Note: the PDK is modified. The flow below ran on IHP SG13G2 with a modified .lib file, in which the cells' delays, pin capacitances and power were randomly rescaled. The results are therefore not those of the original IHP SG13G2. The other PDK files (.lef, .gds, wire RC) are unchanged.

[config.mk]
export PLATFORM = ihp-sg13g2
export DESIGN_NAME = aes_xts_sector_sequencer
export DESIGN_NICKNAME = d
export VERILOG_FILES = /design/src/rtl/aes_xts_sector_sequencer.sv
export SDC_FILE = /design/constraint.sdc
export NUM_CORES = 2
export LEC_CHECK = 0
export ABC_AREA = 1
export BUFFER_PORTS_ARGS = -buffer_cell sg13g2_buf_2
export CAP_MARGIN = 20
export CORE_AREA = 18 18 637 640
export DETAILED_ROUTE_END_ITERATION = 10
export DIE_AREA = 0 0 655 658
export GPL_TIMING_DRIVEN = 0
export LIB_FILES = /design/modified/sg13g2_stdcell_typ_1p20V_25C.lib
export PLACE_DENSITY = 0.33
export SLEW_MARGIN = 30
export SYNTH_ARGS = -nofsm -noshare
export SYNTH_HDL_FRONTEND = slang
export SYNTH_SLANG_ARGS = --single-unit
export TNS_END_PERCENT = 5
[constraint.sdc]
create_clock -name inClk -period 0.95 [get_ports inClk]
set_clock_uncertainty 0.1 [all_clocks]
set_input_delay 0 -clock inClk [delete_from_list [all_inputs] [get_ports inClk]]
set_output_delay 0 -clock inClk [all_outputs]
set_load 0.03 [all_outputs]
[src/rtl/aes_xts_sector_sequencer.sv]
// Upstream sequencer for the AES-XTS block-operation stage: loads the key pair,
// opens sectors with tweak/mode, and pushes one numbered block at a time through the op.
module aes_xts_sector_sequencer #(
    parameter int SECTOR_BLOCKS = 32,
    parameter int START_TIMEOUT = 4
) (
    input  logic         inClk,
    input  logic         inRstN,
    input  logic         inKeyWr,
    input  logic [511:0] inKeyData,
    input  logic         inValid,
    output logic         inReady,
    input  logic [127:0] inData,
    input  logic         inSof,
    input  logic [127:0] inTweak,
    input  logic         inMode,
    output logic         outValid,
    input  logic         outReady,
    output logic [127:0] outData,
    output logic         outLast,
    output logic         outErr,
    output logic         outOpKeyWr,
    output logic [511:0] outOpKeyData,
    output logic         outOpAesMode,
    output logic         outOpDataWr,
    output logic [127:0] outOpData,
    output logic         outOpTweakWr,
    output logic [127:0] outOpTweak,
    output logic         outOpBlockNrWr,
    output logic [127:0] outOpBlockNr,
    input  logic [127:0] inOpData,
    input  logic         inOpKeysReady,
    input  logic         inOpBusy
);

    localparam logic [2:0] S_NOKEY   = 3'd0;
    localparam logic [2:0] S_KEYWAIT = 3'd1;
    localparam logic [2:0] S_READY   = 3'd2;
    localparam logic [2:0] S_WSTART  = 3'd3;
    localparam logic [2:0] S_WDONE   = 3'd4;
    localparam logic [2:0] S_OUT     = 3'd5;

    localparam int TMO_W = $clog2(START_TIMEOUT + 1);

    logic [2:0]       state_q, state_d;
    logic [511:0]     key_q, key_d;
    logic             opKeyWr_q, opKeyWr_d;
    logic             err_q, err_d;
    logic             mode_q, mode_d;
    logic [127:0]     tweak_q, tweak_d;
    logic [7:0]       cnt_q, cnt_d;
    logic             sectorOpen_q, sectorOpen_d;
    logic             opDataWr_q, opDataWr_d;
    logic [127:0]     opData_q, opData_d;
    logic             opTweakWr_q, opTweakWr_d;
    logic             opBlockNrWr_q, opBlockNrWr_d;
    logic [TMO_W-1:0] tmo_q, tmo_d;
    logic [127:0]     outData_q, outData_d;
    logic             outLast_q, outLast_d;
    logic             outValid_q, outValid_d;
    logic             keyLoad;

    always_comb begin
        state_d       = state_q;
        key_d         = key_q;
        opKeyWr_d     = 1'b0;
        err_d         = err_q;
        mode_d        = mode_q;
        tweak_d       = tweak_q;
        cnt_d         = cnt_q;
        sectorOpen_d  = sectorOpen_q;
        opDataWr_d    = 1'b0;
        opData_d      = opData_q;
        opTweakWr_d   = 1'b0;
        opBlockNrWr_d = 1'b0;
        tmo_d         = tmo_q;
        outData_d     = outData_q;
        outLast_d     = outLast_q;
        outValid_d    = outValid_q;

        // Key reload is only safe when no sector is mid-flight; elsewhere it is flagged.
        keyLoad = inKeyWr && ((state_q == S_NOKEY) ||
                              ((state_q == S_READY) && !sectorOpen_q));

        case (state_q)
            S_NOKEY: ;
            S_KEYWAIT: begin
                if (inOpKeysReady) begin
                    state_d = S_READY;
                end
            end
            S_READY: begin
                if (inValid && !keyLoad) begin
                    if (inSof) begin
                        tweak_d       = inTweak;
                        mode_d        = inMode;
                        cnt_d         = 8'd0;
                        sectorOpen_d  = 1'b1;
                        opTweakWr_d   = 1'b1;
                        opBlockNrWr_d = 1'b1;
                        opDataWr_d    = 1'b1;
                        opData_d      = inData;
                        tmo_d         = '0;
                        state_d       = S_WSTART;
                    end else if (sectorOpen_q) begin
                        opBlockNrWr_d = 1'b1;
                        opDataWr_d    = 1'b1;
                        opData_d      = inData;
                        tmo_d         = '0;
                        state_d       = S_WSTART;
                    end else begin
                        err_d = 1'b1;
                    end
                end
            end
            S_WSTART: begin
                if (inOpBusy) begin
                    state_d = S_WDONE;
                end else if (tmo_q == TMO_W'(START_TIMEOUT - 1)) begin
                    err_d        = 1'b1;
                    sectorOpen_d = 1'b0;
                    state_d      = S_READY;
                end else begin
                    tmo_d = tmo_q + 1'b1;
                end
            end
            S_WDONE: begin
                if (!inOpBusy) begin
                    outData_d  = inOpData;
                    outLast_d  = (cnt_q == 8'(SECTOR_BLOCKS - 1));
                    outValid_d = 1'b1;
                    state_d    = S_OUT;
                end
            end
            S_OUT: begin
                if (outReady) begin
                    outValid_d = 1'b0;
                    if (outLast_q) begin
                        sectorOpen_d = 1'b0;
                        cnt_d        = 8'd0;
                    end else begin
                        cnt_d = cnt_q + 8'd1;
                    end
                    state_d = S_READY;
                end
            end
            default: state_d = S_NOKEY;
        endcase

        if (keyLoad) begin
            key_d     = inKeyData;
            opKeyWr_d = 1'b1;
            err_d     = 1'b0;
            state_d   = S_KEYWAIT;
        end else if (inKeyWr) begin
            err_d = 1'b1;
        end
    end

    always_ff @(posedge inClk or negedge inRstN) begin
        if (!inRstN) begin
            state_q       <= S_NOKEY;
            key_q         <= '0;
            opKeyWr_q     <= 1'b0;
            err_q         <= 1'b0;
            mode_q        <= 1'b0;
            tweak_q       <= '0;
            cnt_q         <= '0;
            sectorOpen_q  <= 1'b0;
            opDataWr_q    <= 1'b0;
            opData_q      <= '0;
            opTweakWr_q   <= 1'b0;
            opBlockNrWr_q <= 1'b0;
            tmo_q         <= '0;
            outData_q     <= '0;
            outLast_q     <= 1'b0;
            outValid_q    <= 1'b0;
        end else begin
            state_q       <= state_d;
            key_q         <= key_d;
            opKeyWr_q     <= opKeyWr_d;
            err_q         <= err_d;
            mode_q        <= mode_d;
            tweak_q       <= tweak_d;
            cnt_q         <= cnt_d;
            sectorOpen_q  <= sectorOpen_d;
            opDataWr_q    <= opDataWr_d;
            opData_q      <= opData_d;
            opTweakWr_q   <= opTweakWr_d;
            opBlockNrWr_q <= opBlockNrWr_d;
            tmo_q         <= tmo_d;
            outData_q     <= outData_d;
            outLast_q     <= outLast_d;
            outValid_q    <= outValid_d;
        end
    end

    assign inReady        = (state_q == S_READY);
    assign outValid       = outValid_q;
    assign outData        = outData_q;
    assign outLast        = outLast_q;
    assign outErr         = err_q;
    assign outOpKeyWr     = opKeyWr_q;
    assign outOpKeyData   = key_q;
    assign outOpAesMode   = mode_q;
    assign outOpDataWr    = opDataWr_q;
    assign outOpData      = opData_q;
    assign outOpTweakWr   = opTweakWr_q;
    assign outOpTweak     = tweak_q;
    assign outOpBlockNrWr = opBlockNrWr_q;
    assign outOpBlockNr   = {120'b0, cnt_q};

endmodule

[ihp-sg13g2_excerpts/config.mk]
# From ihp-sg13g2/config.mk (excerpt)
# The design's config.mk overrides what is set with ?=.
export DONT_USE_CELLS += \
sg13g2_lgcp_1 \
sg13g2_sighold \
sg13g2_slgcp_1 \
sg13g2_dfrbp_2
export MIN_ROUTING_LAYER    ?= Metal2
export MAX_ROUTING_LAYER    ?= Metal5
[ihp-sg13g2_excerpts/tech.lef]
# From ihp-sg13g2/lef/sg13g2_tech.lef (excerpt)
LAYER Metal1
  TYPE ROUTING ;
  DIRECTION HORIZONTAL ;
  PITCH 0.42 ;
  WIDTH 0.16 ;
END Metal1
LAYER Metal2
  TYPE ROUTING ;
  DIRECTION VERTICAL ;
  PITCH 0.48 ;
  WIDTH 0.20 ;
END Metal2
LAYER Metal3
  TYPE ROUTING ;
  DIRECTION HORIZONTAL ;
  PITCH 0.42 ;
  WIDTH 0.20 ;
END Metal3
LAYER Metal4
  TYPE ROUTING ;
  DIRECTION VERTICAL ;
  PITCH 0.48 ;
  WIDTH 0.20 ;
END Metal4
LAYER Metal5
  TYPE ROUTING ;
  DIRECTION HORIZONTAL ;
  PITCH 0.42 ;
  WIDTH 0.20 ;
END Metal5
# From ihp-sg13g2/lef/sg13g2_stdcell.lef (excerpt)
SITE CoreSite
  CLASS CORE ;
  SIZE 0.48 BY 3.78 ;
END CoreSite
[ihp-sg13g2_excerpts/setRC.tcl]
# From ihp-sg13g2/setRC.tcl (excerpt)
# kohm/um and pF/um, for estimates until the routed wires are extracted.
set_layer_rc -layer Metal2 -resistance 2.53519E-03 -capacitance 1.69121E-04
set_layer_rc -layer Metal3 -resistance 1.54329E-03 -capacitance 1.82832E-04
set_layer_rc -layer Metal4 -resistance 6.31424E-04 -capacitance 1.66454E-04
set_layer_rc -layer Metal5 -resistance 6.84051E-04 -capacitance 8.57431E-05
set_wire_rc -signal -resistance 2.07259E-03 -capacitance 1.73072E-04
set_wire_rc -clock -resistance 2.48603E-03 -capacitance 1.44812E-04
[ihp-sg13g2_excerpts/modified/cells.lib]
/* modified .lib (not the original values) */
/* Excerpt of the modified library that the flow read. It holds, for a selection of cell families,
   the type with the most instances after synthesis. Some cells of the worst setup path after layout
   are included. Some of that path's arcs have their delay table, with only the index points near
   the path's slews and loads. The other tables are samples, cut to their first index points. Other
   cells, attributes and tables are omitted. */
/* /design/modified/sg13g2_stdcell_typ_1p20V_25C.lib (modified) */
library (sg13g2_stdcell_typ_1p20V_25C) {
  delay_model : table_lookup;
  capacitive_load_unit (1,pf);
  leakage_power_unit : "1pW";
  time_unit : "1ns";
  voltage_unit : "1V";
  nom_voltage : 1.2;
  power_lut_template (POWER_7x7ds1) {
    variable_1 : input_transition_time;
    variable_2 : total_output_net_capacitance;
  }
  lu_table_template (TIMING_DELAY_7x7ds1) {
    variable_1 : input_net_transition;
    variable_2 : total_output_net_capacitance;
  }
  power_lut_template (passive_POWER_7x1ds1) {
    variable_1 : input_transition_time;
  }
  cell (sg13g2_a21oi_1) {
    area : 9.072;
    cell_leakage_power : 95.0159;
    pin (Y) {
      direction : "output";
      function : "!((A1*A2)+B1)";
      max_capacitance : 0.3;
      timing () {
        related_pin : "A1";
        timing_sense : negative_unate;
        timing_type : combinational;
        cell_fall (TIMING_DELAY_7x7ds1) {
          index_1 ("0.0186, 0.0966, 0.174");
          index_2 ("0.001, 0.0234, 0.039");
          values ( \
            "0.0264564, 0.0899656, 0.132863", \
            "0.0459838, 0.118112, 0.161397", \
            "0.0582004, 0.142868, 0.188561" \
          );
        }
      }
    }
    pin (A1) {
      direction : "input";
      capacitance : 0.00277281;
      rise_capacitance : 0.00274705;
      fall_capacitance : 0.00279857;
    }
    pin (A2) {
      direction : "input";
      capacitance : 0.00280553;
      rise_capacitance : 0.00284815;
      fall_capacitance : 0.00276291;
    }
    pin (B1) {
      direction : "input";
      capacitance : 0.00264803;
      rise_capacitance : 0.0027129;
      fall_capacitance : 0.00258317;
    }
  }
  cell (sg13g2_buf_1) {
    area : 7.2576;
    cell_leakage_power : 57.3648;
    pin (X) {
      direction : "output";
      function : "A";
      max_capacitance : 0.3;
      timing () {
        related_pin : "A";
        timing_sense : positive_unate;
        timing_type : combinational;
        cell_rise (TIMING_DELAY_7x7ds1) {
          index_1 ("0.0186, 0.0966, 0.174");
          index_2 ("0.001, 0.0234, 0.039");
          values ( \
            "0.0462218, 0.107243, 0.147769", \
            "0.0771661, 0.138782, 0.179374", \
            "0.0965228, 0.158824, 0.199339" \
          );
        }
      }
    }
    pin (A) {
      direction : "input";
      capacitance : 0.0028066;
      rise_capacitance : 0.00284299;
      fall_capacitance : 0.00277022;
    }
  }
  cell (sg13g2_dfrbpq_1) {
    area : 48.9888;
    cell_leakage_power : 321.625;
    pin (Q) {
      direction : "output";
      function : "IQ";
      max_capacitance : 0.3;
    }
    pin (CLK) {
      direction : "input";
      capacitance : 0.00276968;
      rise_capacitance : 0.00296935;
      fall_capacitance : 0.00253673;
      internal_power () {
        rise_power (passive_POWER_7x1ds1) {
          index_1 ("0.0186, 0.0966");
          values ( \
            "0.0157969, 0.0152445" \
          );
        }
      }
    }
    pin (D) {
      direction : "input";
      capacitance : 0.00141962;
      rise_capacitance : 0.00140953;
      fall_capacitance : 0.00142972;
    }
    pin (RESET_B) {
      direction : "input";
      capacitance : 0.00508666;
      rise_capacitance : 0.00509659;
      fall_capacitance : 0.00507838;
    }
    ff (IQ,IQN) {
      clear : "RESET_B'";
      clocked_on : "CLK";
      next_state : "D";
    }
  }
  cell (sg13g2_dfrbpq_2) {
    area : 50.8032;
    pin (Q) {
      direction : "output";
      function : "IQ";
      max_capacitance : 0.6;
      timing () {
        related_pin : "CLK";
        timing_sense : non_unate;
        timing_type : rising_edge;
        cell_fall (TIMING_DELAY_7x7ds1) {
          index_1 ("0.0186, 0.0966");
          index_2 ("0.001, 0.0468, 0.078");
          values ( \
            "0.085066, 0.116876, 0.134756", \
            "0.10423, 0.136004, 0.153903" \
          );
        }
      }
    }
    pin (CLK) {
      direction : "input";
      capacitance : 0.00277906;
      rise_capacitance : 0.00297907;
      fall_capacitance : 0.00254571;
    }
    pin (D) {
      direction : "input";
      capacitance : 0.00142328;
      rise_capacitance : 0.00141333;
      fall_capacitance : 0.00143324;
    }
    pin (RESET_B) {
      direction : "input";
      capacitance : 0.00513072;
      rise_capacitance : 0.00514108;
      fall_capacitance : 0.00512209;
    }
    ff (IQ,IQN) {
      clear : "RESET_B'";
      clocked_on : "CLK";
      next_state : "D";
    }
  }
  cell (sg13g2_inv_1) {
    area : 5.4432;
    cell_leakage_power : 34.6518;
    pin (Y) {
      direction : "output";
      function : "!(A)";
      max_capacitance : 0.3;
    }
    pin (A) {
      direction : "input";
      capacitance : 0.00329757;
      rise_capacitance : 0.00335708;
      fall_capacitance : 0.00323807;
    }
  }
  cell (sg13g2_inv_4) {
    area : 10.8864;
    pin (Y) {
      direction : "output";
      function : "!(A)";
      max_capacitance : 1.2;
      timing () {
        related_pin : "A";
        timing_sense : negative_unate;
        timing_type : combinational;
        cell_rise (TIMING_DELAY_7x7ds1) {
          index_1 ("0.0186, 0.0966");
          index_2 ("0.001, 0.0936");
          values ( \
            "0.0090234, 0.0455812", \
            "0.0167756, 0.068485" \
          );
        }
      }
    }
    pin (A) {
      direction : "input";
      capacitance : 0.0129043;
      rise_capacitance : 0.0131356;
      fall_capacitance : 0.0126728;
    }
  }
  cell (sg13g2_inv_8) {
    area : 18.144;
    pin (Y) {
      direction : "output";
      function : "!(A)";
      max_capacitance : 2.4;
      timing () {
        related_pin : "A";
        timing_sense : negative_unate;
        timing_type : combinational;
        cell_rise (TIMING_DELAY_7x7ds1) {
          index_1 ("0.0186, 0.0966");
          index_2 ("0.001, 0.1872, 0.312");
          values ( \
            "0.00881912, 0.0456991, 0.0691632", \
            "0.0162268, 0.0685881, 0.0930015" \
          );
        }
      }
    }
    pin (A) {
      direction : "input";
      capacitance : 0.0258183;
      rise_capacitance : 0.0262799;
      fall_capacitance : 0.0253567;
    }
  }
  cell (sg13g2_mux2_1) {
    area : 18.144;
    cell_leakage_power : 130.56;
    pin (X) {
      direction : "output";
      function : "(!S*A0)+(S*A1)";
      max_capacitance : 0.3;
      timing () {
        related_pin : "A0";
        timing_sense : positive_unate;
        timing_type : combinational;
        cell_rise (TIMING_DELAY_7x7ds1) {
          index_1 ("0.0186, 0.0966, 0.174");
          index_2 ("0.001, 0.0234");
          values ( \
            "0.0762072, 0.144328", \
            "0.110464, 0.178905", \
            "0.133775, 0.203078" \
          );
        }
      }
      internal_power () {
        related_pin : "S";
        rise_power (POWER_7x7ds1) {
          index_1 ("0.0186, 0.0966");
          index_2 ("0.001, 0.0234, 0.039");
          values ( \
            "0.0117998, 0.0122946, 0.0123303", \
            "0.0116811, 0.0121507, 0.0122267" \
          );
        }
      }
    }
    pin (A0) {
      direction : "input";
      capacitance : 0.00266933;
      rise_capacitance : 0.00271009;
      fall_capacitance : 0.00262856;
    }
    pin (A1) {
      direction : "input";
      capacitance : 0.00276923;
      rise_capacitance : 0.00280982;
      fall_capacitance : 0.00272863;
    }
    pin (S) {
      direction : "input";
      capacitance : 0.0048483;
      rise_capacitance : 0.00489273;
      fall_capacitance : 0.00480387;
    }
  }
  cell (sg13g2_nand2_1) {
    area : 7.2576;
    cell_leakage_power : 77.1833;
    pin (Y) {
      direction : "output";
      function : "!(A*B)";
      max_capacitance : 0.3;
    }
    pin (A) {
      direction : "input";
      capacitance : 0.0026262;
      rise_capacitance : 0.00266415;
      fall_capacitance : 0.00258824;
    }
    pin (B) {
      direction : "input";
      capacitance : 0.00271009;
      rise_capacitance : 0.00281739;
      fall_capacitance : 0.00260278;
    }
  }
  cell (sg13g2_nand3_1) {
    area : 9.072;
    pin (Y) {
      direction : "output";
      function : "!(A*B*C)";
      max_capacitance : 0.3;
      timing () {
        related_pin : "B";
        timing_sense : negative_unate;
        timing_type : combinational;
        cell_fall (TIMING_DELAY_7x7ds1) {
          index_1 ("0.0186, 0.0966, 0.174");
          index_2 ("0.001, 0.0234");
          values ( \
            "0.032522, 0.115072", \
            "0.0483735, 0.13607", \
            "0.0588265, 0.155313" \
          );
        }
      }
      timing () {
        related_pin : "C";
        timing_sense : negative_unate;
        timing_type : combinational;
        cell_rise (TIMING_DELAY_7x7ds1) {
          index_1 ("0.0186, 0.0966, 0.174");
          index_2 ("0.001, 0.0234");
          values ( \
            "0.0191458, 0.0584954", \
            "0.0376697, 0.0851511", \
            "0.0483606, 0.106871" \
          );
        }
      }
    }
    pin (A) {
      direction : "input";
      capacitance : 0.00262059;
      rise_capacitance : 0.00265332;
      fall_capacitance : 0.00258786;
    }
    pin (B) {
      direction : "input";
      capacitance : 0.00273864;
      rise_capacitance : 0.00283457;
      fall_capacitance : 0.0026427;
    }
    pin (C) {
      direction : "input";
      capacitance : 0.00271104;
      rise_capacitance : 0.00282123;
      fall_capacitance : 0.00260086;
    }
  }
  cell (sg13g2_nor2_1) {
    area : 7.2576;
    cell_leakage_power : 51.4126;
    pin (Y) {
      direction : "output";
      function : "!(A+B)";
      max_capacitance : 0.3;
      timing () {
        related_pin : "A";
        timing_sense : negative_unate;
        timing_type : combinational;
        cell_rise (TIMING_DELAY_7x7ds1) {
          index_1 ("0.0186, 0.0966, 0.174");
          index_2 ("0.001, 0.0234, 0.039");
          values ( \
            "0.0377531, 0.155625, 0.236426", \
            "0.0590495, 0.183636, 0.264709", \
            "0.0706212, 0.208076, 0.290183" \
          );
        }
      }
    }
    pin (A) {
      direction : "input";
      capacitance : 0.00322312;
      rise_capacitance : 0.00319291;
      fall_capacitance : 0.00325333;
    }
    pin (B) {
      direction : "input";
      capacitance : 0.0030942;
      rise_capacitance : 0.00317234;
      fall_capacitance : 0.00301606;
    }
  }
  cell (sg13g2_o21ai_1) {
    area : 9.072;
    cell_leakage_power : 84.8488;
    pin (Y) {
      direction : "output";
      function : "!((A1+A2)*B1)";
      max_capacitance : 0.3;
      timing () {
        related_pin : "A1";
        timing_sense : negative_unate;
        timing_type : combinational;
        cell_rise (TIMING_DELAY_7x7ds1) {
          index_1 ("0.0186, 0.0966");
          index_2 ("0.001, 0.0234, 0.039");
          values ( \
            "0.043447, 0.145358, 0.21514", \
            "0.0619764, 0.166421, 0.236387" \
          );
        }
      }
      internal_power () {
        related_pin : "B1";
        rise_power (POWER_7x7ds1) {
          index_1 ("0.0186, 0.0966");
          index_2 ("0.001, 0.0234");
          values ( \
            "0.00269278, 0.00350936", \
            "0.00244892, 0.00313407" \
          );
        }
      }
    }
    pin (A1) {
      direction : "input";
      capacitance : 0.00343898;
      rise_capacitance : 0.00353346;
      fall_capacitance : 0.0033445;
    }
    pin (A2) {
      direction : "input";
      capacitance : 0.00340741;
      rise_capacitance : 0.00359809;
      fall_capacitance : 0.00321673;
    }
    pin (B1) {
      direction : "input";
      capacitance : 0.00327382;
      rise_capacitance : 0.00336561;
      fall_capacitance : 0.00318203;
    }
  }
  cell (sg13g2_tielo) {
    area : 7.2576;
    cell_leakage_power : 38.7582;
    pin (L_LO) {
      direction : "output";
      function : "0";
    }
  }
  cell (sg13g2_xnor2_1) {
    area : 14.5152;
    cell_leakage_power : 138.285;
    pin (Y) {
      direction : "output";
      function : "!(A^B)";
      max_capacitance : 0.3;
      timing () {
        related_pin : "A";
        timing_sense : non_unate;
        timing_type : combinational;
        cell_rise (TIMING_DELAY_7x7ds1) {
          index_1 ("0.0186, 0.0966, 0.174");
          index_2 ("0.001, 0.0234");
          values ( \
            "0.0429729, 0.147268", \
            "0.0647309, 0.172681", \
            "0.0782473, 0.19463" \
          );
        }
      }
    }
    pin (A) {
      direction : "input";
      capacitance : 0.00725211;
      rise_capacitance : 0.00729492;
      fall_capacitance : 0.00720929;
    }
    pin (B) {
      direction : "input";
      capacitance : 0.00656392;
      rise_capacitance : 0.0065914;
      fall_capacitance : 0.00653644;
    }
  }
}
Results with the modified .lib:
Yosys cells after proc, flatten, opt, wreduce, memory -nomap -nowiden

Index checks and enable logic that the tools add are counted.
W data, S select, Z words.

Add/sub/neg operators: 2
Multipliers: 0
Div/mod/pow operators: 0
$lt $le $gt $ge: 0
Eq/ne operators: 28
Shift-type cells: 0
Muxes and demuxes: 49
Bitwise operators: 1
Reductions and logical operators: 22

Operator list:

| operator              | count |
|---|---|
| $mux W128             | 2 |
| $mux W3               | 14 |
| $mux W8               | 4 |
| $mux W1               | 23 |
| $pmux W3 S6           | 1 |
| $pmux W8 S2           | 1 |
| $ne A2 B2 Y1 const B  | 7 |
| $reduce_and A7 Y1     | 2 |
| $ne A4 B4 Y1 const B  | 3 |
| $eq A3 B2 Y1 const B  | 3 |
| $ne A3 B3 Y1 const B  | 3 |
| $reduce_and A3 Y1     | 3 |
| $add A8 B1 Y8 const B | 1 |
| $eq A8 B5 Y1 const B  | 1 |
| $ne A4 B3 Y1 const B  | 2 |
| $reduce_bool A2 Y1    | 4 |
| $eq A3 B3 Y1 const B  | 2 |
| $ne A3 B1 Y1 const B  | 2 |
| $pmux W3 S2           | 1 |
| $reduce_and A6 Y1     | 1 |
| $reduce_and A5 Y1     | 1 |
| $ne A2 B1 Y1 const B  | 2 |
| $ne A4 B1 Y1 const B  | 1 |
| $ne A4 B2 Y1 const B  | 1 |
| 13 further kinds      | 17 |

Flip-flop bits (word level): 918
Latch bits: 0
Memory bits (writable): 0
Memory bits (read-only): 0
Input port bits: 905
Output and inout bits: 1033
Word-level logic and storage cells: 117
Memories kept: 0

Longest topological paths before layout

Depth after elaboration: 10
Gate-level depth with buffers: 13
Depth with buffers taken out: 11

Worst setup path after synthesis

OpenSTA, ideal clock, no wires.

Path type: register to register
Start point: reg state_q[0]
End point: reg tweak_q[100] (netlist: outOpTweak[100])
Library setup time: 0.061 ns
Arrival: 0.739 ns
Required time: 0.789 ns
Slack: 0.050 ns
Stages on the path, launching flop included: 13
Path buffers: 5
Period minus slack after synthesis: 0.900 ns
Path through: dfrbpq_1 -> buf_8 -> inv_4 -> nand3_1 -> buf_4 -> inv_8 -> nand2_2 -> inv_1 -> nand3_1 -> buf_8 -> buf_16 -> buf_16 -> o21ai_1

Cells in the longest elaborated chain, start to end: 7
Elaborated cells between the ends (all ways): 8
Those cells by class: 1 x eq/ne; 7 x reduce/logical

RTL lines:

| what                                   | line | text |
|---|---|---|
| start, declared                        | 45   | `logic [2:0] state_q, state_d;` |
| start signal, assigned                 | 179  | `state_q <= state_d;` |
| $eq A3 B2 Y1 (*)                       | --   |  |
| via inReady                            | 12   | `output logic inReady,` |
| $logic_and A1 B1 Y1                    | 83   | `((state_q == S_READY) && !sectorOpen_q));` |
| $logic_or A1 B1 Y1                     | 82   | `keyLoad = inKeyWr && ((state_q == S_NOKEY) \|\|` |
| $logic_and A1 B1 Y1                    | 82   |  |
| $logic_not A1 Y1                       | 93   | `if (inValid && !keyLoad) begin` |
| $logic_and A1 B1 Y1                    | 93   |  |
| $reduce_and A3 Y1 (no source line) (*) | --   |  |
| end signal, assigned                   | 184  | `tweak_q <= tweak_d;` |
| end, declared                          | 50   | `logic [127:0] tweak_q, tweak_d;` |

The timed path passes the listed nets; every way through them passes the cells marked *.
A chain may end at the register's enable or synchronous reset.

Final worst setup path

Start point: reg state_q[0]
End point: reg state_q[0]

Cells in the longest elaborated chain, start to end: 8
Elaborated cells between the ends (all ways): 21
Those cells by class: 12 x eq/ne; 2 x mux; 7 x reduce/logical

RTL lines:

| what                               | line |
|---|---|
| $eq A3 B2 Y1                       | 83, 85 |
| $logic_and A1 B1 Y1                | 83 |
| $logic_or A1 B1 Y1                 | 82 |
| $logic_and A1 B1 Y1                | 82 |
| $logic_not A1 Y1                   | 93 |
| $logic_and A1 B1 Y1                | 93 |
| $ne A3 B1 Y1 (no source line)      | -- |
| $reduce_and A7 Y1 (no source line) | -- |

Several ways; a longest one is shown, not always the timed one.

Cells and area after synthesis, for the excerpt's cell types

Cells by type:

| cell type                     | count | area (um^2) |
|---|---|---|
| dfrbpq_1                      | 918   | 44971.7 |
| mux2_1                        | 640   | 11612.2 |
| inv_1                         | 299   | 1627.5 |
| nand2_1                       | 294   | 2133.7 |
| o21ai_1                       | 274   | 2485.7 |
| buf_1                         | 121   | 878.2 |
| nand3_1                       | 24    | 217.7 |
| a21oi_1                       | 7     | 63.5 |
| nor2_1                        | 3     | 21.8 |
| inv_8                         | 1     | 18.1 |
| xnor2_1                       | 1     | 14.5 |
| inv_4                         | 1     | 10.9 |
| tielo                         | 1     | 7.3 |
| types not in the excerpt (11) | 146   | 3064.5 |
| total                         | 2730  | 67127.4 |

Worst setup path after layout, arc by arc

Extracted parasitics: loads include the wires, and delays are computed at the effective capacitance, not at the whole load.

Path type: register to register
Launch clock arrival: 0.4346 ns

Arcs:

| cell type | pins     | edges        | wire delay to the input (ns) | slew at the input (ns) | fanout | load (pF) | arc delay (ns) |
|---|---|---|---|---|---|---|---|
| dfrbpq_2  | CLK to Q | rise to fall | 0.0000                       | 0.0232                 | 2      | 0.0193    | 0.0988 |
| inv_4     | A to Y   | fall to rise | 0.0003                       | 0.0216                 | 5      | 0.0192    | 0.0166 |
| nand3_1   | B to Y   | rise to fall | 0.0001                       | 0.0144                 | 1      | 0.0112    | 0.0692 |
| buf_8     | A to X   | fall to fall | 0.0001                       | 0.0684                 | 2      | 0.0317    | 0.0907 |
| inv_8     | A to Y   | fall to rise | 0.0004                       | 0.0263                 | 4      | 0.0180    | 0.0130 |
| buf_1     | A to X   | rise to rise | 0.0001                       | 0.0097                 | 1      | 0.0048    | 0.0531 |
| buf_1     | A to X   | rise to rise | 0.0001                       | 0.0267                 | 1      | 0.0041    | 0.0578 |
| buf_1     | A to X   | rise to rise | 0.0000                       | 0.0246                 | 1      | 0.0037    | 0.0561 |
| buf_1     | A to X   | rise to rise | 0.0000                       | 0.0234                 | 1      | 0.0054    | 0.0601 |
| buf_1     | A to X   | rise to rise | 0.0000                       | 0.0292                 | 1      | 0.0085    | 0.0709 |
| buf_1     | A to X   | rise to rise | 0.0002                       | 0.0404                 | 1      | 0.0059    | 0.0682 |
| buf_1     | A to X   | rise to rise | 0.0001                       | 0.0313                 | 1      | 0.0062    | 0.0653 |
| buf_1     | A to X   | rise to rise | 0.0001                       | 0.0320                 | 1      | 0.0044    | 0.0608 |
| buf_1     | A to X   | rise to rise | 0.0000                       | 0.0260                 | 1      | 0.0034    | 0.0558 |
| buf_1     | A to X   | rise to rise | 0.0000                       | 0.0224                 | 1      | 0.0056    | 0.0601 |
| buf_1     | A to X   | rise to rise | 0.0001                       | 0.0296                 | 1      | 0.0065    | 0.0656 |
| a21oi_1   | A1 to Y  | rise to fall | 0.0001                       | 0.0332                 | 1      | 0.0080    | 0.0505 |
| nand3_1   | C to Y   | fall to rise | 0.0001                       | 0.0507                 | 1      | 0.0071    | 0.0384 |
| nand2_2   | A to Y   | rise to fall | 0.0001                       | 0.0323                 | 4      | 0.0165    | 0.0406 |
| nand2_1   | A to Y   | fall to rise | 0.0001                       | 0.0369                 | 2      | 0.0066    | 0.0275 |
| nand2_1   | A to Y   | rise to fall | 0.0000                       | 0.0248                 | 1      | 0.0032    | 0.0252 |
| nand2_1   | A to Y   | fall to rise | 0.0000                       | 0.0271                 | 1      | 0.0021    | 0.0172 |

Arrival: 1.5983 ns
Required time: 1.2282 ns
Slack: -0.3701 ns

Results with the modified .lib:
==> impl_metrics.tcl <==
set metrics [dict create \
    outcome "complete, but fails checks" \
    violations "negative hold slack, max-fanout violations, negative setup slack" \
    grt_overflow 0 \
    critPathMaxStageDelay_ns 0.10 \
    min_period_over_period_pct 139 \
    initial_core_util_pct 17.5 \
    synth_xor_area_share_pct 0.0432 \
    synth_comb_area_leader "multiplexers" \
    wl_mm 335 \
    synth_cells 2730 \
    grt_pass1_vias 37300 \
    yosysWarnings 1 \
    power.density_nw_per_um2 1870 \
    drt-vias-per-instance 5.18 \
    cts.reportedPaths.clkPinSlew_ns 0.02 \
    tritoncts "done" \
    cts-root-buf "buf_16" \
    synth_mux_area_share_pct 17.3 \
    drive_gt1_share_pct 33.0 \
    cp_num_buf_inv 14 \
    yosys.area_share.simple_pct 3.67 \
    nFillCells 24600 \
    cts_buffer_depth 4 \
    antenna_left 0 \
    synthTopCellsByArea "dfrbpq_1 (67%), mux2_1 (17%), o21ai_1 (3.7%)" \
    io_pins 1938 \
    grtUsageTotal_pct 9.40 \
    grt_pass1_wl_mm 416 \
    yosysTopAreaCellShare_pct 67.0 \
    critPathKind "reg2reg" \
    setup.worst_path.start_class "flop" \
    hold_path_class "in2reg" \
    place_congestion 0.643 \
    rows 164 \
    whs_path_depth 4 \
    finalHoldViolCount 58 \
    yosysUniqueCellTypes 24 \
    clk_latency_ns 0.43 \
    synth_most_common_cell "dfrbpq_1" \
    drv_slew 0 \
    cap_violations 0 \
    place.port_buffers 1817 \
    cp_data_arrival_time_ns 1.60 \
    slew_headroom_pct 88.6 \
    die_w_um 655 \
    worstMarginPinSlew_ns 0.286 \
    r2r_cells 21 \
    synth.yosys.seq_area_share_pct 67.0 \
    setup_violations 1089 \
    r2r-start "state_q[0]" \
    grt_max_degree 17 \
    hpwl_mm 279 \
    yosys.area.top_type "dfrbpq_1" \
    htreeDepth 5 \
    cp_cell_sequence "inv_4 -> nand3_1 -> buf_8 -> inv_8 -> buf_1 -> buf_1 -> buf_1 -> buf_1 -> buf_1 -> buf_1 -> buf_1 -> buf_1 -> buf_1 -> buf_1 -> buf_1 -> a21oi_1 -> nand3_1 -> nand2_2 -> nand2_1 -> nand2_1 -> nand2_1" \
    min_period_ns 1.32 \
    layout.cells.non_filler 7006 \
    drv_fanout 1 \
    area_growth_pct 92.0 \
    multi_input_area_um2 16800 \
    synth-compound-area-share_pct 3.84 \
    taps 0 \
    cpLargestDelayFamily "buffers and inverters" \
    antenna_found_initial 32 \
    dr.pass1.iters 5 \
    num_vias 36300 \
    irDropWorstVdd_v 0.0332 \
    dr.first_iter.drc_count 1642 \
    leakage_uw 11.3 \
    holdWs_ns -0.309 \
    dieArea_um2 431000 \
    cts.sinks 918 \
    cp_max_fo 5 \
    netlist_area_um2 67100 \
    critPathCaptureType "flop" \
    cp.required_ns 1.23 \
    dp.cells 4959 \
    postLayoutCoreUtil_pct 33.6 \
    syn_avg_cell_area_um2 24.6 \
    layout.nets 7897 \
    min_to "sectorOpen_q" \
    coreArea_um2 384000 \
    dieHeight_um 658 \
    wl_per_cell_um 47.8 \
    dp_slack_ns -1.94 \
    ys_ff_latch 918 \
    setup_ws_ns -0.370 \
    remaining_drc_errors 0 \
    crit_top_cell "buf_1" \
    numCtsBuffers 164 \
    regArea_um2 45000 \
    timing.rr.end "state_q[0]" \
    synthTopCellsByCount "dfrbpq_1 (918), mux2_1 (640), inv_1 (299)" \
    ff2ff_setup_slack_ns -0.37 \
    fmax_mhz 758 \
    synth-main-ff-cell "dfrbpq_1" \
    rsz0062_at_grt "true" \
    cp_slowest_cell "dfrbpq_2" \
    worstHoldStart "inSof" \
]
[kinds of logic (layout without fill, tap and decap cells)]
group	count (synthesis)	count (layout)
AOI/OAI and AO/OA	283	283
xor gates and xnor gates	2	2
buffers and inverters	557	4712
DFF	918	918
muxes	640	640
other	1	122
and+or+nand+nor	329	329
[routing by layer]
layer,routed length (um),up-vias,GRT usage [%]
Metal5,364,-,0
Metal4,4980,38,0.115
Metal3,160000,541,16.7
Metal2,169000,17600,21.1
Metal1,-,18100,-
[tightest hold or removal path, stage by stage]
cell and delay (ns):
buf_2 0.07, o21ai_1 0.05, o21ai_1 0.07, nand2_1 0.02
[power breakdown]
part | internal, uW | switching [uW]
logic | 37600 | 41700
clock network | 28200 | 15000
registers | 112000 | 7220
[final cells by class]
class	instances	area share [%]
tie	120	0.676
buffer	254	3.57
inverter	301	1.29
antenna	2	0.00845
timing repair buffer	3979	40.3
clock inverter	1	0.00563
multi-input combinational	1254	13.0
clock buffer	177	6.23
sequential	918	34.9
[stage by stage]
step	setup TNS, ns	total power, uW	hold slack (ns)	instance area [um2]
global placement	-9412.39	190000	0.0192	84500
finish	-185.29	241000	-0.309	129000
global route	-358.89	249000	-0.515	129000
CTS	-241.46	239000	-0.556	115000
floorplan	0	156000	-0.0505	68000
detailed placement	-1437.62	188000	0.0199	86600
[how the worst max path moves through the flow]
stage / from / endpoint / slack (ns) / cells after the start
after floorplan: state_q[0] / outOpTweak[100] / 0.05 / 12
after global placement: inRstN / outOpKeyData[420] / -11.39 / 1
after detailed placement: state_q[0] / outOpKeyData[320] / -1.94 / 11
after CTS: state_q[2] / outOpData[74] / -0.44 / 13
after global routing: state_q[0] / outOpData[72] / -0.51 / 13
final: state_q[0] / state_q[0] / -0.37 / 21
[cells in the final DEF (no fill, tap or decap), drive strengths merged]
| cell type | n |
|---|---|
| inv | 302 |
| nand3 | 24 |
| tielo | 120 |
| nand3b | 2 |
| a21o | 2 |
| xor2 | 1 |
| nor2 | 3 |
| nand2 | 295 |
| a21oi | 7 |
| dfrbpq | 918 |
| antennanp | 2 |
| dlygate4sd3 | 1803 |
| nand2b | 4 |
| xnor2 | 1 |
| nand4 | 1 |
| o21ai | 274 |
| mux2 | 640 |
| buf | 2607 |
[state kept, by name (all words and copies together) (netlist names), 3 cells and up]
register,count
outData,128
outOpData,128
cnt_q,8
outOpKeyData,512
tmo_q,3
state_q,3
outOpTweak,128
[what timing repair did]
item                                   in CTS  in global routing
hold buffers                             1033                770
pin swaps                                   2                  3
resized for setup                         389                111
setup endpoints to repair                1950               1646
setup buffers                              27                 41
endpoints found under the hold margin     922                576
Note: power is estimated with default switching activity, not from simulation.
